### config.mk
export PLATFORM = ihp-sg13g2
export DESIGN_NAME = tx_link_scheduler
export DESIGN_NICKNAME = d
export VERILOG_FILES = /design/src/rtl/tx_link_scheduler.sv
export SDC_FILE = /design/constraint.sdc
export NUM_CORES = 1
export LEC_CHECK = 0
export ABC_CLOCK_PERIOD_IN_PS = 1200
export BUFFER_PORTS_ARGS = -buffer_cell sg13g2_buf_4
export CAP_MARGIN = 20
export CORE_MARGIN = 18
export CORE_UTILIZATION = 50
export DETAILED_ROUTE_END_ITERATION = 16
export PLACE_DENSITY = 0.81
export SYNTH_ARGS = -nofsm -noshare
export SYNTH_HDL_FRONTEND = slang
export SYNTH_SLANG_ARGS = --single-unit
### constraint.sdc
create_clock -name clk_f -period 1.2 [get_ports clk_f]
set_input_delay 0.12 -clock clk_f [delete_from_list [all_inputs] [get_ports clk_f]]
set_output_delay 0.12 -clock clk_f [all_outputs]
set_load 0.03 [all_outputs]
### src/rtl/tx_link_scheduler.sv
// tx_link_scheduler: brings up the PHY TX link with a fixed run of training
// words, then arbitrates two 32-bit requesters onto one registered TX word.
// The requester that currently owns the link keeps it for up to BURST_LEN
// words while the other one waits. A lone requester is never throttled.
module tx_link_scheduler #(
   parameter int unsigned TRAIN_WORDS = 4,
   parameter int unsigned BURST_LEN   = 4
) (
   input  logic        clk_f,
   input  logic        reset,
   input  logic        link_en,
   input  logic [31:0] req0_data,
   input  logic [31:0] req1_data,
   input  logic        req0_valid,
   input  logic        req1_valid,
   output logic        req0_ready,
   output logic        req1_ready,
   output logic [31:0] data_input,
   output logic        valid,
   output logic        active
);

   localparam logic [31:0] TRAIN_SYM  = 32'hBCBCBCBC;
   localparam logic [31:0] IDLE_SYM   = 32'h7C7C7C7C;
   localparam logic [7:0]  TRAIN_LAST = 8'(TRAIN_WORDS);
   localparam logic [7:0]  BURST_MAX  = 8'(BURST_LEN);

   typedef enum logic [1:0] {
      IDLE,
      TRAIN,
      ACTIVE
   } state_t;

   state_t      state;
   logic        owner;
   logic [7:0]  burst_cnt;
   logic [7:0]  train_cnt;

   logic        valid_o;
   logic        valid_x;
   logic        sel_any;
   logic        sel;
   logic        go;
   logic [31:0] sel_data;

   // Arbitration: owner keeps the link until its burst is used up, unless the
   // other requester is silent; otherwise the other requester takes over.
   always_comb begin
      valid_o = owner ? req1_valid : req0_valid;
      valid_x = owner ? req0_valid : req1_valid;
      sel_any = 1'b0;
      sel     = owner;
      if (valid_o && ((burst_cnt < BURST_MAX) || !valid_x)) begin
         sel_any = 1'b1;
         sel     = owner;
      end else if (valid_x) begin
         sel_any = 1'b1;
         sel     = ~owner;
      end
      go         = (state == ACTIVE) && link_en && !reset && sel_any;
      req0_ready = go && !sel && req0_valid;
      req1_ready = go &&  sel && req1_valid;
      sel_data   = sel ? req1_data : req0_data;
   end

   // Link state machine with registered TX word, valid and active outputs.
   always_ff @(posedge clk_f) begin
      if (reset) begin
         state      <= IDLE;
         owner      <= 1'b0;
         burst_cnt  <= '0;
         train_cnt  <= '0;
         data_input <= '0;
         valid      <= 1'b0;
         active     <= 1'b0;
      end else if (!link_en) begin
         state      <= IDLE;
         train_cnt  <= '0;
         data_input <= '0;
         valid      <= 1'b0;
         active     <= 1'b0;
      end else begin
         case (state)
            IDLE: begin
               state      <= TRAIN;
               train_cnt  <= '0;
               data_input <= '0;
               valid      <= 1'b0;
               active     <= 1'b0;
            end
            TRAIN: begin
               data_input <= TRAIN_SYM;
               valid      <= 1'b1;
               active     <= 1'b0;
               train_cnt  <= train_cnt + 8'd1;
               if (train_cnt + 8'd1 == TRAIN_LAST) begin
                  state     <= ACTIVE;
                  burst_cnt <= '0;
               end
            end
            ACTIVE: begin
               active <= 1'b1;
               if (go) begin
                  data_input <= sel_data;
                  valid      <= 1'b1;
                  if (sel == owner) begin
                     if (burst_cnt < BURST_MAX)
                        burst_cnt <= burst_cnt + 8'd1;
                  end else begin
                     owner     <= sel;
                     burst_cnt <= 8'd1;
                  end
               end else begin
                  data_input <= IDLE_SYM;
                  valid      <= 1'b0;
                  burst_cnt  <= '0;
               end
            end
            default: begin
               state      <= IDLE;
               data_input <= '0;
               valid      <= 1'b0;
               active     <= 1'b0;
            end
         endcase
      end
   end

endmodule

==> results_dict.tcl <==
set metrics [dict create \
    outcome "finished, violations left" \
    violations "setup timing" \
    overflow 0 \
    p_switching_mw 0.505 \
    setup_tns_ps -4250 \
    layout-drive-gt1-share_pct 32.9 \
    cp-start-kind "flop" \
    crit_type "flop to flop" \
    hold_buffers 0 \
    avgSynthCellArea_sq_um 16.9 \
    htree_num_levels 3 \
    drv_fanout 0 \
    synth-seq-cells 53 \
    drt_iter0_drc 187 \
    antenna_found_initial 0 \
    dieArea_sq_um 17700 \
    grt_pass1_wl_mm 17.0 \
    cp-end-kind "flop" \
    hold_path_class "primary input to flop" \
    ant_nets 0 \
    cp.required_ps 1310 \
    die_w_um 133 \
    track_usage_pct 8.75 \
    final_cell_mix "111 x buf_4, 53 x tiehi, 46 x nor2_1" \
    final_common_cell "buf_4" \
    fmax_ghz 0.708 \
    p_leak_nw 174 \
    insertion_delay_ps 230 \
    num-fill-cells 374 \
    drcViolationCount 0 \
    crit_fanout 5 \
    io-pin-count 105 \
    cts_tree "built" \
    grt_max_degree 9 \
    hold_violations 0 \
    final_cell_area_sq_um 7380 \
    tightest_slew_ps 209 \
    viasPerCell 5.16 \
    clk_pin_slew_ps 50 \
    wl_per_cell_um 24.4 \
    placed_area_sq_um 6730 \
    core_area_sq_um 9120 \
    grt_pass1_vias 2494 \
    place_congestion 0.503 \
    rsz0062_at_grt "true" \
    clock_path_buffers 2 \
    io_buffers 104 \
    intPower_mw 2.86 \
    ys_seq_area_share_pct 55.1 \
    fin_util_pct 80.9 \
    taps 0 \
    clock_skew_ps 6.53 \
    die_y_um 133 \
    p_seq_share_pct 72.0 \
    first_pass_iters 4 \
    power_frac_comb_pct 8.3 \
    fin_nets 557 \
    max-slew-margin-rel_pct 91.7 \
    vias 2525 \
    power_frac_clock_pct 19.7 \
    setup_viol 40 \
    rows 25 \
    final.setup.worst_slack_ps -212 \
    period_share_pct 118 \
    powerDensity_nw_per_um2 456 \
    ys_warn_count 1 \
    cts_inserted_buffers 9 \
    vdd_drop_max_mv 9.43 \
    drv_slew 0 \
    syn_area_sq_um 4710 \
    dp_hpwl_mm 8.75 \
    min_period_ps 1410 \
    antenna_cells 0 \
    area_growth_pct 56.6 \
    p_sw_share_pct 15.0 \
    drv_cap 0 \
    wl_mm 12.0 \
    arrival_ps 1520 \
    synth.distinct_cells 34 \
    start_util_pct 51.7 \
    cts_root_buffer "buf_4" \
    cts.sinks 53 \
    synthCells 278 \
]
[per-layer routing]
| metal | wire length (um) | vias to the layer above | global-route usage [%] |
|---|---|---|---|
| Metal4 | 337 | 0 | 0 |
| Metal1 | - | 1345 | - |
| Metal3 | 4770 | 60 | 12.4 |
| Metal5 | 0 | - | 0 |
| Metal2 | 6850 | 1120 | 24.1 |
[cell usage after synthesis]
master    count  area share [%]
buf_2         5            0.96
a21oi_1      17             3.3
and3_1        1            0.27
inv_8         1            0.39
or2_1         2            0.39
nor2b_1       7             1.3
nand2b_2      1            0.31
buf_1         3            0.46
a22oi_1      18             4.1
nand2b_1      4            0.77
nand4_1       3            0.69
a21o_2        1            0.31
and4_1        1            0.31
inv_1        19             2.2
nor3_1       24             4.6
o21ai_1      14             2.7
nand2_1      12             1.8
or4_1         2            0.62
nand2_2       3            0.69
nor4_2        1            0.46
nor2_1       47             7.2
tiehi         1            0.15
dfrbpq_1     53              55
inv_2         1            0.15
nand3b_1      6             1.6
a21o_1        7             1.9
inv_4         2            0.46
buf_4         3            0.92
buf_8         5             2.5
a21oi_2       2            0.62
nand3_1       4            0.77
and2_1        5            0.96
xnor2_1       2            0.62
nor2_2        1            0.23
[flip-flops by register name, summed over array words and instances, names as in the netlist]
signal and count:
train_cnt 8, burst_cnt 8, valid 1, active 1
state 2, owner 1, data_input 32
[through the flow]
stage	instances	setup WS [ps]	power [mW]	hold WS [ps]
floorplan	330	90.9	2.55	219
global placement	457	28.7	2.71	280
detailed placement	457	-8.12	2.72	279
CTS	487	-123	3.37	34.8
global route	489	-295	3.47	24.6
finish	489	-212	3.36	47.1
[worst max-delay path, stage by stage (launching register included)]
cell,delay [ps]
dfrbpq_2,200
buf_1,70
nor4_2,140
buf_1,100
nand2_2,50
xnor2_1,100
a21o_2,180
buf_1,110
buf_2,120
nor2_1,150
nor3_1,80
[path summary, 6_finish.rpt]
kind                          endpoint  slack [ps]  cells past startpoint                      start
min reg2reg  burst_cnt[6]$_SDFFE_PP0P_         300                      2  burst_cnt[6]$_SDFFE_PP0P_
min          data_input[22]$_SDFF_PP0_          50                      3              req1_data[22]
max          data_input[11]$_SDFF_PP0_        -210                     10  burst_cnt[7]$_SDFFE_PP0P_
max reg2reg  data_input[11]$_SDFF_PP0_        -210                     10  burst_cnt[7]$_SDFFE_PP0P_
[kinds of logic after synthesis]
logic type | count (synthesis) | synth area share (%)
other cells | 1 | 0.154
flops | 53 | 55.1
xor+xnor | 2 | 0.616
compound gates | 59 | 12.9
simple gates | 124 | 23.1
buf+inv | 39 | 8.05
[cell type report]
cell class              instances  area, sq um  share of cell area (%)
repair buffers                163         2310                    31.3
multi-input cells             185         1770                    24.1
flip-flops and latches         53         2610                    35.4
tie cells                      53          385                    5.21
clock buffers                   9          131                    1.77
clock inverters                 3         16.3                   0.221
inverters                      23          151                    2.04
[power by group through the flow]
stage	sequential (mW)	combinational, mW	clock [mW]
3_3_place_gp	2.45	0.260	0
4_1_cts	2.42	0.267	0.682
6_report	2.42	0.278	0.663
3_5_place_dp	2.45	0.264	0
2_1_floorplan	2.48	0.0753	0
5_1_grt	2.42	0.299	0.748
[timing repair]
item | in CTS | in global routing
setup buffers | 18 | 11
pin swaps | 18 | 20
endpoints found under the setup margin | 22 | 44
gates resized for setup | 16 | 30
(Power assumes the default switching activity.)
